$ cat src/rtl/time_set_editor_if.sv
// Purpose : control/data bundle between the mode controller, key debouncers,
//           the time/alarm editor and the 7-segment display driver.
// Latency : none (plain wires). Backpressure: none, keys are levels, tick is a strobe.
// Ports   : master = controller/keys side (drives keys, mode, pos, tick; reads times)
//           slave  = time_set_editor (reads keys, mode, pos, tick; drives times/ring)
interface time_set_editor_if;
   logic        tick_1hz;    // one-cycle strobe, once per second
   logic [1:0]  mode;        // 00 normal, 01 set clock, 10 set alarm, 11 normal
   logic [2:0]  pos;         // digit select 0 h_t .. 5 s_o
   logic        set_inc;     // debounced increment key level
   logic        set_dec;     // debounced decrement key level
   logic        alarm_on;    // alarm enable switch
   logic        alarm_stop;  // stop key level
   logic [23:0] time_bcd;    // {h_t, h_o, m_t, m_o, s_t, s_o}
   logic [15:0] alarm_bcd;   // {h_t, h_o, m_t, m_o}
   logic        alarm_ring;  // alarm sounding

   modport master (
      output tick_1hz, mode, pos, set_inc, set_dec, alarm_on, alarm_stop,
      input  time_bcd, alarm_bcd, alarm_ring
   );

   modport slave (
      input  tick_1hz, mode, pos, set_inc, set_dec, alarm_on, alarm_stop,
      output time_bcd, alarm_bcd, alarm_ring
   );
endinterface

$ cat src/rtl/time_set_editor.sv
// Purpose : holds clock and alarm BCD registers, runs the clock from a 1 Hz
//           strobe, applies digit-wise key edits and drives the alarm ring.
// Latency : key edit, tick advance and ring set/clear are visible one clk after sampling.
// Backpressure: none; a held key yields exactly one edit (rising-edge detect).
// Ports   : clk, rst_n (async, active-low) plus the slave side of time_set_editor_if.
module time_set_editor #(
   parameter int          RING_SECS = 60,
   parameter logic [15:0] ALARM_RST = 16'h0700
) (
   input  logic               clk,
   input  logic               rst_n,
   time_set_editor_if.slave   bus
);

   localparam int             CW        = (RING_SECS < 1) ? 1 : $clog2(RING_SECS + 1);
   localparam logic [CW-1:0]  RING_LOAD = CW'(RING_SECS);

   logic          set_inc_q;
   logic          set_dec_q;
   logic [23:0]   time_q;
   logic [15:0]   alarm_q;
   logic          ring_q;
   logic [CW-1:0] ring_cnt;

   logic          inc_p;
   logic          dec_p;
   logic          edit_vld;
   logic          mode_normal;
   logic          mode_set_clk;
   logic          mode_set_alm;
   logic [23:0]   time_adv;
   logic [23:0]   time_edit;
   logic [15:0]   alarm_edit;
   logic          trigger;
   logic          ring_clear;

   // One-digit wrap-around step. A digit above its limit (only possible
   // transiently) decrements straight to the limit.
   function automatic logic [3:0] step_digit(input logic [3:0] v,
                                             input logic [3:0] max,
                                             input logic       up);
      logic [3:0] r;
      if (up) r = (v >= max) ? 4'd0 : v + 4'd1;
      else    r = (v == 4'd0 || v > max) ? max : v - 4'd1;
      return r;
   endfunction

   // Edit one digit of an {h_t, h_o, m_t, m_o} group; no carries between digits.
   function automatic logic [15:0] edit_hm(input logic [15:0] hm,
                                           input logic [1:0]  p,
                                           input logic        up);
      logic [3:0] ht, ho, mt, mo;
      {ht, ho, mt, mo} = hm;
      case (p)
         2'd0: begin
            ht = step_digit(ht, 4'd2, up);
            // 2x hours only go to 23, so clamp the ones digit in the same edit
            if (ht == 4'd2 && ho > 4'd3) ho = 4'd3;
         end
         2'd1:    ho = step_digit(ho, (ht == 4'd2) ? 4'd3 : 4'd9, up);
         2'd2:    mt = step_digit(mt, 4'd5, up);
         default: mo = step_digit(mo, 4'd9, up);
      endcase
      return {ht, ho, mt, mo};
   endfunction

   // One-second BCD advance with full carry chain, 23:59:59 rolls to 00:00:00.
   function automatic logic [23:0] advance_time(input logic [23:0] t);
      logic [3:0] ht, ho, mt, mo, st, so;
      {ht, ho, mt, mo, st, so} = t;
      if (so != 4'd9) so = so + 4'd1;
      else begin
         so = 4'd0;
         if (st != 4'd5) st = st + 4'd1;
         else begin
            st = 4'd0;
            if (mo != 4'd9) mo = mo + 4'd1;
            else begin
               mo = 4'd0;
               if (mt != 4'd5) mt = mt + 4'd1;
               else begin
                  mt = 4'd0;
                  if (ht == 4'd2 && ho == 4'd3) begin
                     ht = 4'd0;
                     ho = 4'd0;
                  end else if (ho == 4'd9) begin
                     ho = 4'd0;
                     ht = ht + 4'd1;
                  end else begin
                     ho = ho + 4'd1;
                  end
               end
            end
         end
      end
      return {ht, ho, mt, mo, st, so};
   endfunction

   assign inc_p        = bus.set_inc & ~set_inc_q;
   assign dec_p        = bus.set_dec & ~set_dec_q;
   // Both keys rising together cancel out.
   assign edit_vld     = inc_p ^ dec_p;

   assign mode_set_clk = (bus.mode == 2'b01);
   assign mode_set_alm = (bus.mode == 2'b10);
   assign mode_normal  = ~mode_set_clk & ~mode_set_alm;

   assign time_adv     = advance_time(time_q);

   always_comb begin
      time_edit = time_q;
      case (bus.pos)
         3'd0, 3'd1, 3'd2, 3'd3:
            time_edit[23:8] = edit_hm(time_q[23:8], bus.pos[1:0], inc_p);
         3'd4:    time_edit[7:4] = step_digit(time_q[7:4], 4'd5, inc_p);
         3'd5:    time_edit[3:0] = step_digit(time_q[3:0], 4'd9, inc_p);
         default: time_edit = time_q;
      endcase
   end

   // Alarm has no seconds digits, so pos 4-7 leave it untouched.
   assign alarm_edit = bus.pos[2] ? alarm_q : edit_hm(alarm_q, bus.pos[1:0], inc_p);

   // Compare against the post-increment time so the ring starts on the
   // same tick that displays the alarm minute.
   assign trigger    = mode_normal & bus.tick_1hz & bus.alarm_on &
                       (time_adv == {alarm_q, 8'h00});
   assign ring_clear = bus.alarm_stop | ~bus.alarm_on;

   always_ff @(posedge clk or negedge rst_n) begin
      if (!rst_n) begin
         set_inc_q <= 1'b0;
         set_dec_q <= 1'b0;
         time_q    <= 24'h000000;
         alarm_q   <= ALARM_RST;
         ring_q    <= 1'b0;
         ring_cnt  <= '0;
      end else begin
         set_inc_q <= bus.set_inc;
         set_dec_q <= bus.set_dec;

         // Setting the clock freezes it; otherwise it follows the tick.
         if (mode_set_clk) begin
            if (edit_vld) time_q <= time_edit;
         end else if (bus.tick_1hz) begin
            time_q <= time_adv;
         end

         if (mode_set_alm && edit_vld) alarm_q <= alarm_edit;

         // Countdown runs in every mode so a mode change does not stall the ring.
         if (ring_clear) begin
            ring_q   <= 1'b0;
            ring_cnt <= '0;
         end else if (trigger) begin
            ring_q   <= 1'b1;
            ring_cnt <= RING_LOAD;
         end else if (bus.tick_1hz && ring_q) begin
            ring_cnt <= (ring_cnt == '0) ? '0 : ring_cnt - 1'b1;
            if (ring_cnt <= CW'(1)) ring_q <= 1'b0;
         end
      end
   end

   assign bus.time_bcd   = time_q;
   assign bus.alarm_bcd  = alarm_q;
   assign bus.alarm_ring = ring_q;

endmodule

$ cat src/flat_wrapper.sv
// flat-port wrapper written by rule: the top's interface ports become plain ports
module time_set_editor_flat 
#(
   parameter int          RING_SECS = 60,
   parameter logic [15:0] ALARM_RST = 16'h0700
)
  (clk, rst_n, bus_tick_1hz, bus_mode, bus_pos, bus_set_inc, bus_set_dec, bus_alarm_on, bus_alarm_stop, bus_time_bcd, bus_alarm_bcd, bus_alarm_ring);
  time_set_editor_if bus_i ();
  input  logic clk;
  input  logic rst_n;
  input wire logic [$bits(bus_i.tick_1hz)-1:0] bus_tick_1hz;
  input wire logic [$bits(bus_i.mode)-1:0] bus_mode;
  input wire logic [$bits(bus_i.pos)-1:0] bus_pos;
  input wire logic [$bits(bus_i.set_inc)-1:0] bus_set_inc;
  input wire logic [$bits(bus_i.set_dec)-1:0] bus_set_dec;
  input wire logic [$bits(bus_i.alarm_on)-1:0] bus_alarm_on;
  input wire logic [$bits(bus_i.alarm_stop)-1:0] bus_alarm_stop;
  output wire logic [$bits(bus_i.time_bcd)-1:0] bus_time_bcd;
  output wire logic [$bits(bus_i.alarm_bcd)-1:0] bus_alarm_bcd;
  output wire logic [$bits(bus_i.alarm_ring)-1:0] bus_alarm_ring;
  assign bus_i.tick_1hz = bus_tick_1hz;
  assign bus_i.mode = bus_mode;
  assign bus_i.pos = bus_pos;
  assign bus_i.set_inc = bus_set_inc;
  assign bus_i.set_dec = bus_set_dec;
  assign bus_i.alarm_on = bus_alarm_on;
  assign bus_i.alarm_stop = bus_alarm_stop;
  assign bus_time_bcd = bus_i.time_bcd;
  assign bus_alarm_bcd = bus_i.alarm_bcd;
  assign bus_alarm_ring = bus_i.alarm_ring;
  time_set_editor #(.RING_SECS(RING_SECS), .ALARM_RST(ALARM_RST)) u_core (.clk(clk), .rst_n(rst_n), .bus(bus_i));
endmodule
$ cat config.mk
export PLATFORM = asap7
export DESIGN_NAME = time_set_editor_flat
export DESIGN_NICKNAME = d
export VERILOG_FILES = /design/src/rtl/time_set_editor_if.sv /design/src/rtl/time_set_editor.sv /design/src/flat_wrapper.sv
export SDC_FILE = /design/constraint.sdc
export NUM_CORES = 1
export LEC_CHECK = 0
export ABC_CLOCK_PERIOD_IN_PS = 687
export BUFFER_PORTS_ARGS = -buffer_cell BUFx3_ASAP7_75t_R
export CORE_ASPECT_RATIO = 1.5
export CORE_MARGIN = 1.2
export CORE_UTILIZATION = 48
export CORNER = BC
export CTS_CLUSTER_SIZE = 40
export DETAILED_ROUTE_END_ITERATION = 10
export MAX_ROUTING_LAYER = M5
export PLACE_DENSITY = 0.76
export SKIP_LAST_GASP = 1
export SLEW_MARGIN = 5
export SYNTH_ARGS = -nofsm -noshare
export SYNTH_HDL_FRONTEND = slang
export SYNTH_SLANG_ARGS = --single-unit
$ cat constraint.sdc
# times in ps, capacitances in fF
create_clock -name clk -period 687 [get_ports clk]
set_clock_uncertainty 15 [all_clocks]
set_input_delay 68.7 -clock clk [delete_from_list [all_inputs] [get_ports clk]]
set_output_delay 68.7 -clock clk [all_outputs]
set_load 10 [all_outputs]
==> results.cfg, run 1 <==
[run_status]
status = finished clean

[global_routing]
use_m4_pct = 0.998
grt_pass1_wl_mm = 2.80
m3_usage_pct = 22.6
busiest_layer = M3
gr-total-overflow = 0
m2_usage_pct = 18.4
grt_max_degree = 47
grt_use_total_pct = 12.1
grt_pass1_vias = 5681

[clocking]
clockBufferDepth = 2
cts-buffers-inserted = 5
tritoncts = built
cts_hold_buf = 0
cts_sinks = 46
cts_root_buffer = BUFx4
clkLatencyLatePin_ps = 44
cts_setup_buffers = 0
cts-resized-gates = 0
htree_levels = 2
clk_pin_slew_ps = 20

[synth]
synth-compound-area-share_pct = 31.9
synthSimpleGateAreaFrac_pct = 27.8
yosysSeqAreaShare_pct = 23.3
syn_area_per_cell_um2 = 0.120
synth_top_area_share_pct = 23.3
ys.flop_type = DFFASRHQNx1
synth_xor_area_share_pct = 6.01
synth_top_area_cell = DFFASRHQNx1
async_reset_ff_share_pct = 100
ys_types = 50
ys_seq_elements = 46
synthTopCellsByArea = DFFASRHQNx1 23%, AO21x1 8.5%, XNOR2x2 5.8%
synth_area_um2 = 74.7
synth_fa_ha_area_share_pct = 0
yosys_warnings = 1
syn_inst = 625
synth_comb_area_leader = compound AO/OA/AOI/OAI gates

[pwr]
leakage_nw = 46.1
peakVddDrop_v = 0.00410
power_density_nw_per_um2 = 9460

[timing]
slew_violations = 0
fin_crit_ps = 405
setup_violations = 0
fmax_mhz = 2470
worst_pin_slew_ps = 246
hold_viol = 0
tns_ps = 0
hold_ws_ps = 6.86
fin_crit_sh_pct = 59.0
relSlewSlack_pct = 23.2
grt_setup_unrepaired = false

[critical_path]
rr_endpoint = u_core.ring_cnt[3]
end_kind = flop
path_class = flop to flop
worst_setup_path_start_kind = flop
regToRegSetupSlack_ps = 282
cp_data_required_time_ps = 704
reg2reg_depth = 9
rr_startpoint = u_core.bus.time_bcd[4]
worstPathArrival_ps = 422
cp_max_fo = 14

[placed_design]
dpl.cell_count = 777
io_buffers = 49
globalplace.congestion = 0.639
detailed_place_hpwl_mm = 1.33
place_area_um2 = 79.2

[detailed_routing]
wl_m4_um = 127
drt_wl_total_mm = 1.78
drtAntennaViolNets = 0
vias_per_cell = 7.93
vias = 6218
dr.pass1.iters = 4
wl_m2_um = 574
wl_per_cell_um = 2.27
drcViolationCount = 0
drt-initial-drc-count = 171
wl_m3_mm = 1.03

[worst_hold_path]
hold_start = bus_set_dec
hold_path.class = input pin to flop
worstHoldPathCells = 1
whs_endpoint = u_core.set_dec_q

[floorplan]
num_io_pins = 53
die_w_um = 12.6
dieArea_um2 = 222
initial_core_util_pct = 48.9
coreArea_um2 = 153
die_h_um = 17.7
rows = 56

[final_layout]
finalInstanceArea_um2 = 79.8
fillers = 862
drive_gt1_share_pct = 32.7
final_nets = 684
stdcell_count = 784
antenna_cells = 0
area_delta_synth_final_pct = 6.89
final_common_cell = AO21x1
final_cell_mix = 73 x AO21x1, 49 x BUFx3, 46 x DFFASRHQNx1, 46 x TIEHIx1, 45 x INVx1

[run]
drv_cap = 0
flip-flops by register name, summed over array words and instances, names as in the netlist:
register               count
u_core.ring_cnt            6
u_core.bus.time_bcd       24
u_core.set_inc_q           1
u_core.bus.alarm_bcd      13
u_core.bus.alarm_ring      1
u_core.set_dec_q           1
worst max path at each step:
stage / start / slack, ps / endpoint
floorplan: u_core.bus.time_bcd[7] / 344 / u_core.ring_cnt[3]
global placement: u_core.bus.time_bcd[4] / 295 / u_core.ring_cnt[4]
detailed placement: u_core.bus.time_bcd[4] / 288 / u_core.ring_cnt[3]
CTS: u_core.bus.time_bcd[4] / 287 / u_core.ring_cnt[2]
global route: u_core.bus.time_bcd[4] / 277 / u_core.ring_cnt[4]
finish: u_core.bus.time_bcd[4] / 282 / u_core.ring_cnt[3]
per-stage QoR:
step                      power, mW  util, %  worst slack (ps)
after global routing          0.777     52.3               277
final                         0.756     52.3               282
after CTS                     0.753     52.3               287
after floorplan               0.649        -               344
after detailed placement      0.700     51.9               288
after global placement        0.695     51.9               295
critical path, stage by stage, from the launching register on:
cell and delay [ps]:
DFFASRHQNx1 79, INVx3 22, AND4x1 43, AND4x2 52, XNOR2x2 31, XNOR2x2 20, AND5x1 29, AND4x1 50
AND3x4 28, AO211x2 17
power by group:
group / total, mW / internal, mW / switching, mW
registers: 0.201 / 0.120 / 0.0811
clock network: 0.0538 / 0.0213 / 0.0325
logic: 0.501 / 0.227 / 0.274
total: 0.756 / 0.368 / 0.387
logic make-up after synthesis:
group,Yosys count
flip-flops,46
XOR/XNOR,28
other,2
AND/OR/NAND/NOR,220
buffers and inverters,116
AO/OA/AOI/OAI,213
synthesized netlist by cell type, types with 20 or more instances:
cell and count:
AO21x1 73, AND3x1 35, DFFASRHQNx1 46, XNOR2x2 27
BUFx2 39, AND2x2 26, INVx1 45, NAND2x1 42
OA211x2 20, OA21x2 34, OR3x1 31
cell type report:
type | instances | area (um^2) | share of cell area, %
sequential | 46 | 17.4 | 21.8
clock buffer | 7 | 0.656 | 0.822
tie | 49 | 2.14 | 2.68
multi-input combinational | 461 | 49.1 | 61.5
timing repair buffer | 49 | 4.29 | 5.37
tap | 112 | 3.27 | 4.09
inverter | 60 | 2.97 | 3.73
layer usage:
metal | part of all wire, % | vias to the layer above
M1 | - | 2302
M2 | 32 | 3422
M3 | 58 | 444
M4 | 7.1 | 50
M5 | 2.5 | 0
M6 | 0 | 0
M7 | 0 | -
Power figures use the tool's default switching activity.
==> inputs of run 2 (changes only) <==
--- a/config.mk
+++ b/config.mk
@@ -5,7 +5,8 @@
 export SDC_FILE = /design/constraint.sdc
 export NUM_CORES = 1
 export LEC_CHECK = 0
-export ABC_CLOCK_PERIOD_IN_PS = 687
+export ABC_AREA = 1
+export ABC_CLOCK_PERIOD_IN_PS = 360
 export BUFFER_PORTS_ARGS = -buffer_cell BUFx3_ASAP7_75t_R
 export CORE_ASPECT_RATIO = 1.5
 export CORE_MARGIN = 1.2
@@ -14,7 +15,7 @@
 export CTS_CLUSTER_SIZE = 40
 export DETAILED_ROUTE_END_ITERATION = 10
 export MAX_ROUTING_LAYER = M5
-export PLACE_DENSITY = 0.76
+export PLACE_DENSITY = 0.79
 export SKIP_LAST_GASP = 1
 export SLEW_MARGIN = 5
 export SYNTH_ARGS = -nofsm -noshare
==> constraint.sdc (replaced) <==
# times in ps, capacitances in fF
create_clock -name clk -period 360 [get_ports clk]
set_clock_uncertainty 15 [all_clocks]
set_input_delay 36 -clock clk [delete_from_list [all_inputs] [get_ports clk]]
set_output_delay 36 -clock clk [all_outputs]
set_load 10 [all_outputs]
==> results.cfg, run 2 <==
[synth]
synthSimpleGateAreaFrac_pct = 35.4
synth_fa_ha_area_share_pct = 0
yosys_warnings = 1
async_reset_ff_share_pct = 100
ys_types = 43
synth_comb_area_leader = simple AND/OR/NAND/NOR gates
synth_xor_area_share_pct = 4.47
synthTopCellsByArea = DFFASRHQNx1 22%, NAND2x1 11%, NOR2x1 11%
synth-compound-area-share_pct = 28.3
yosysSeqAreaShare_pct = 22.0
ys.flop_type = DFFASRHQNx1
ys_seq_elements = 46
synth_top_area_share_pct = 22.0
syn_inst = 712
syn_area_per_cell_um2 = 0.111
synth_area_um2 = 79.3
synth_top_area_cell = DFFASRHQNx1
ys_top_cells_by_count = 103 x INVx1, 103 x NAND2x1, 100 x NOR2x1

[global_routing]
grt_pass1_vias = 5778
grt_use_total_pct = 11.8
gr-total-overflow = 0
grt_max_degree = 47
grt_pass1_wl_mm = 2.74

[critical_path]
cpMostUsedCell = NAND2x1
path_class = flop to flop
crit_path_cell_trace = NOR2x2 > INVx2 > NOR2x2 > NAND2x2 > NOR2x2 > NAND2x1 > NAND3x1 > NAND3x1 > NOR2x1 > NAND2x1 > NOR2x1 > AOI21x1 > NAND2x1 > NAND2x1
timing.critical_path.buf_inv = 1
cp_data_required_time_ps = 376
reg2reg_depth = 14
worst_setup_path_start_kind = flop
end_kind = flop
cp_max_fo = 9
worstSetupPathDepth = 14
cp-endpoint = u_core.ring_cnt[4]
path_delay_family = simple AND/OR/NAND/NOR gates
slowest_stage = DFFASRHQNx1
rr_endpoint = u_core.ring_cnt[4]
crit_start = u_core.bus.time_bcd[3]
regToRegSetupSlack_ps = 31
rr_startpoint = u_core.bus.time_bcd[3]
slowest_delay_ps = 65
worstPathArrival_ps = 345

[clocking]
cts_setup_buffers = 0
cts_root_buffer = BUFx4
tritoncts = built
htree_levels = 2
clk_pin_slew_ps = 21
clockBufferDepth = 2
cts_sinks = 46
cts-buffers-inserted = 5
clkLatencyLatePin_ps = 45

[detailed_routing]
drt_wl_total_mm = 1.73
dr.pass1.iters = 4
vias_per_cell = 6.62
wl_m2_um = 561
drt-initial-drc-count = 133
vias = 6113
wl_m4_um = 125
drcViolationCount = 0
wl_per_cell_um = 1.87
wl_m3_um = 994
drtAntennaViolNets = 0

[run_status]
status = finished with violations
violations = negative hold slack

[placed_design]
globalplace.congestion = 0.692
io_buffers = 49
detailed_place_hpwl_mm = 1.39
dp_slack_ps = 37.3
dpl.cell_count = 908

[final_layout]
final_nets = 820
final_cell_mix = 103 x INVx1, 103 x NAND2x1, 100 x NOR2x1
fillers = 927
largest_reg_flops = 24
finish.utilization_pct = 55.5
antenna_cells = 0
area_delta_synth_final_pct = 12.3
stdcell_count = 923
drive_gt1_share_pct = 24.2

[run]
drv_cap = 0

[timing]
worst_pin_slew_ps = 120
grt_setup_unrepaired = false
hold_viol = 1
fin_ws_ps = 30.8
relSlewSlack_pct = 62.5
setup_violations = 0
fin_crit_ps = 329
fmax_mhz = 3040
slew_violations = 0
fin_crit_sh_pct = 91.4
hold_ws_ps = -0.0675
tns_ps = 0

[pwr]
power_density_nw_per_um2 = 18600
peakVddDrop_v = 0.00710
leakage_nw = 49.1

[floorplan]
rows = 57
die_h_um = 18.1
num_io_pins = 53
initial_core_util_pct = 49.4
dieArea_um2 = 234
die_w_um = 12.9
coreArea_um2 = 160

[worst_hold_path]
hold_path.class = input pin to async pin
## run 2: changes by cell type after synthesis, moves of 14 or more
cell	before	now
INVx1	45	103
AND3x1	35	21
AND4x1	15	1
NOR2x1	17	100
NAND2x1	42	103
AOI21x1	17	41
OAI21x1	17	33
BUFx2	39	19
XOR2x2	1	19
XNOR2x2	27	2
OR3x1	31	1
## run 2: what timing repair did
item	in CTS	in global routing
hold buffers	6	1
hold endpoints to repair	42	1
gates resized for setup	0	0
## run 2: metrics by stage
stage | power [mW] | instance area, um^2
finish | 1.65 | 89.0
global route | 1.71 | 89.0
CTS | 1.66 | 89.0
detailed placement | 1.54 | 87.7
global placement | 1.53 | 87.7
floorplan | 1.38 | 81.4
## run 2: cell families after synthesis
kind of cell,count (synthesis)
AO/OA/AOI/OAI,207
XOR/XNOR,22
buffers and inverters,142
flip-flops,46
other,2
AND/OR/NAND/NOR,293
## run 2: worst min path at each step
stage	startpoint	end	slack (ps)	cells after the start
after floorplan	rst_n	u_core.bus.alarm_bcd[10]	-5	0
after global placement	bus_set_dec	u_core.set_dec_q	22	1
after detailed placement	bus_set_dec	u_core.set_dec_q	23	1
after CTS	bus_set_inc	u_core.set_inc_q	0.5	3
after global routing	rst_n	u_core.bus.alarm_bcd[12]	3	2
final	rst_n	u_core.bus.alarm_bcd[12]	-0.07	2
## run 2: report_power, final
group / internal (mW) / switching, mW / total [mW]
Sequential: 0.229 / 0.0888 / 0.317
Clock: 0.0490 / 0.0687 / 0.118
Combinational: 0.463 / 0.757 / 1.22
Total: 0.740 / 0.914 / 1.65
## run 2: routing by layer
metal | part of all wire [%] | track usage [%]
M2 | 32 | 17.7
M3 | 58 | 22.1
M4 | 7.2 | 1.18
M5 | 2.7 | 2.25
M6 | 0 | -
M7 | 0 | -
## run 2: cell type report
class / instances / area [um^2] / area share, %
timing repair buffer: 72 / 6.20 / 6.96
inverter: 112 / 5.07 / 5.70
tie: 49 / 2.14 / 2.41
clock buffer: 6 / 0.685 / 0.770
clock inverter: 2 / 0.146 / 0.164
tap: 114 / 3.32 / 3.73
sequential: 46 / 17.4 / 19.6
multi-input combinational: 522 / 54.0 / 60.7
==> inputs of run 3 (changes only) <==
--- a/config.mk
+++ b/config.mk
@@ -12,6 +12,7 @@
 export CORE_MARGIN = 1.2
 export CORE_UTILIZATION = 48
 export CORNER = BC
+export CTS_BUF_LIST = BUFx8_ASAP7_75t_R
 export CTS_CLUSTER_SIZE = 40
 export DETAILED_ROUTE_END_ITERATION = 10
 export MAX_ROUTING_LAYER = M5
==> results.cfg, run 3 (synthesized netlist as in run 2, its figures left out) <==
[placed_design]
io_buffers = 49
detailed_place_hpwl_mm = 1.39
globalplace.congestion = 0.692
dp_slack_ps = 37.3
dpl.cell_count = 908

[clocking]
cts-resized-gates = 0
clockBufferDepth = 2
htree_levels = 2
cts_root_buffer = BUFx8
clk_pin_slew_ps = 14
tritoncts = built
clkLatencyLatePin_ps = 39
cts-buffers-inserted = 5
cts_sinks = 46

[detailed_routing]
drt_wl_total_mm = 1.72
drcViolationCount = 0
drtAntennaViolNets = 0
drt-initial-drc-count = 129
wl_m2_um = 564
dr.pass1.iters = 4
wl_m4_um = 122
vias_per_cell = 6.63
top_layer = M5
vias = 6110
wl_per_cell_um = 1.87
wl_m3_um = 991

[worst_hold_path]
hold_path.class = input pin to flop
whs_endpoint = u_core.set_dec_q
hold_start = bus_set_dec
worstHoldPathCells = 3

[pwr]
p_switching_mw = 0.917
power_density_nw_per_um2 = 18900
pwr-share-comb_pct = 72.2
peakVddDrop_v = 0.00723
p_sw_share_pct = 54.3
pwr-share-clk_pct = 8.9
seqPwrFrac_pct = 18.9
leakage_nw = 49.4
intPower_mw = 0.771

[critical_path]
worstPathArrival_ps = 337
crit_path_cell_trace = NOR2x2 > INVx2 > NOR2x2 > NAND2x2 > NOR2x2 > NAND2x1 > NAND3x1 > NAND3x1 > NOR2x1 > NAND2x1 > NOR2x1 > AOI21x1 > NAND2x1 > NAND2x1
rr_startpoint = u_core.bus.time_bcd[3]
cp_data_required_time_ps = 369
regToRegSetupSlack_ps = 32
path_class = flop to flop
path_delay_family = simple AND/OR/NAND/NOR gates
worst_setup_path_start_kind = flop
rr_endpoint = u_core.ring_cnt[5]
slowest_stage = DFFASRHQNx1
reg2reg_depth = 14
cpMostUsedCell = NAND2x1
end_kind = flop
slowest_delay_ps = 63
cp_max_fo = 9
timing.critical_path.buf_inv = 1

[global_routing]
gr-total-overflow = 0
grt_max_degree = 47
grt_pass1_wl_mm = 2.74
grt_pass1_vias = 5775
grt_use_total_pct = 11.8

[run_status]
status = finished clean

[floorplan]
rows = 57
initial_core_util_pct = 49.4
num_io_pins = 53
die_w_um = 12.9
dieArea_um2 = 234
coreArea_um2 = 160
die_h_um = 18.1

[final_layout]
stdcell_count = 921
area_delta_synth_final_pct = 12.6
drive_gt1_share_pct = 24.0
final_nets = 818
final_cell_mix = 103 x INVx1, 103 x NAND2x1, 100 x NOR2x1
finish.utilization_pct = 55.6
antenna_cells = 0
largest_reg_flops = 24

[timing]
worst_pin_slew_ps = 122
slew_violations = 0
tns_ps = 0
grt_setup_unrepaired = false
setup_violations = 0
fmax_mhz = 3050
hold_viol = 0
fin_crit_ps = 328
fin_crit_sh_pct = 91.0
fin_ws_ps = 32.3
relSlewSlack_pct = 62.0

[run]
drv_cap = 0
-- run 3: how the worst max path moves through the flow --
stage | start | end | slack, ps | cells past startpoint
6_report | u_core.bus.time_bcd[3] | u_core.ring_cnt[5] | 32 | 14
5_1_grt | u_core.bus.time_bcd[2] | u_core.ring_cnt[4] | 21 | 13
4_1_cts | u_core.bus.time_bcd[2] | u_core.ring_cnt[5] | 35 | 13
3_5_place_dp | u_core.bus.time_bcd[2] | u_core.ring_cnt[4] | 37 | 13
3_3_place_gp | u_core.bus.time_bcd[2] | u_core.ring_cnt[2] | 42 | 13
2_1_floorplan | u_core.bus.time_bcd[7] | u_core.ring_cnt[2] | 41 | 13
-- run 3: worst reg2reg max path: cells and delay by family, from the launching register on --
family,cells,stage delay (ps)
flops,1,63
buf+inv,1,11
compound gates,1,22
simple gates,12,204
-- run 3: cell type report --
cell class	instances	area, um^2
Clock buffer	6	1.05
Sequential cell	46	17.4
Tap cell	114	3.32
Inverter	112	5.07
Timing Repair Buffer	70	6.05
Fill cell	923	71.1
Clock inverter	2	0.146
Multi-Input combinational cell	522	54.0
Tie cell	49	2.14
-- run 3: stage by stage --
stage	area, um^2	hold slack (ps)	power, mW
floorplan	81.4	-4.79	1.38
global placement	87.7	22.5	1.53
detailed placement	87.7	22.7	1.54
CTS	89.3	5.05	1.69
global route	89.3	4.14	1.74
finish	89.3	5.42	1.69
-- run 3: power by group through the flow --
stage	combinational (mW)	sequential [mW]	clock, mW
3_5_place_dp	1.21	0.322	0
5_1_grt	1.26	0.323	0.157
4_1_cts	1.22	0.319	0.151
2_1_floorplan	1.10	0.282	0
6_report	1.22	0.319	0.150
3_3_place_gp	1.21	0.322	0
-- run 3: per-layer routing --
| metal | track usage [%] | vias to the layer above |
|---|---|---|
| M4 | 1.18 | 45 |
| M2 | 17.8 | 3307 |
| M6 | - | 0 |
| M7 | - | - |
| M1 | - | 2435 |
| M3 | 22.1 | 323 |
| M5 | 2.09 | 0 |
-- run 3: what timing repair did --
item | CTS | global route
hold buffers | 5 | 0
setup buffers | 0 | 0
setup endpoints to repair | 0 | 0
endpoints found under the hold margin | 4 | 0
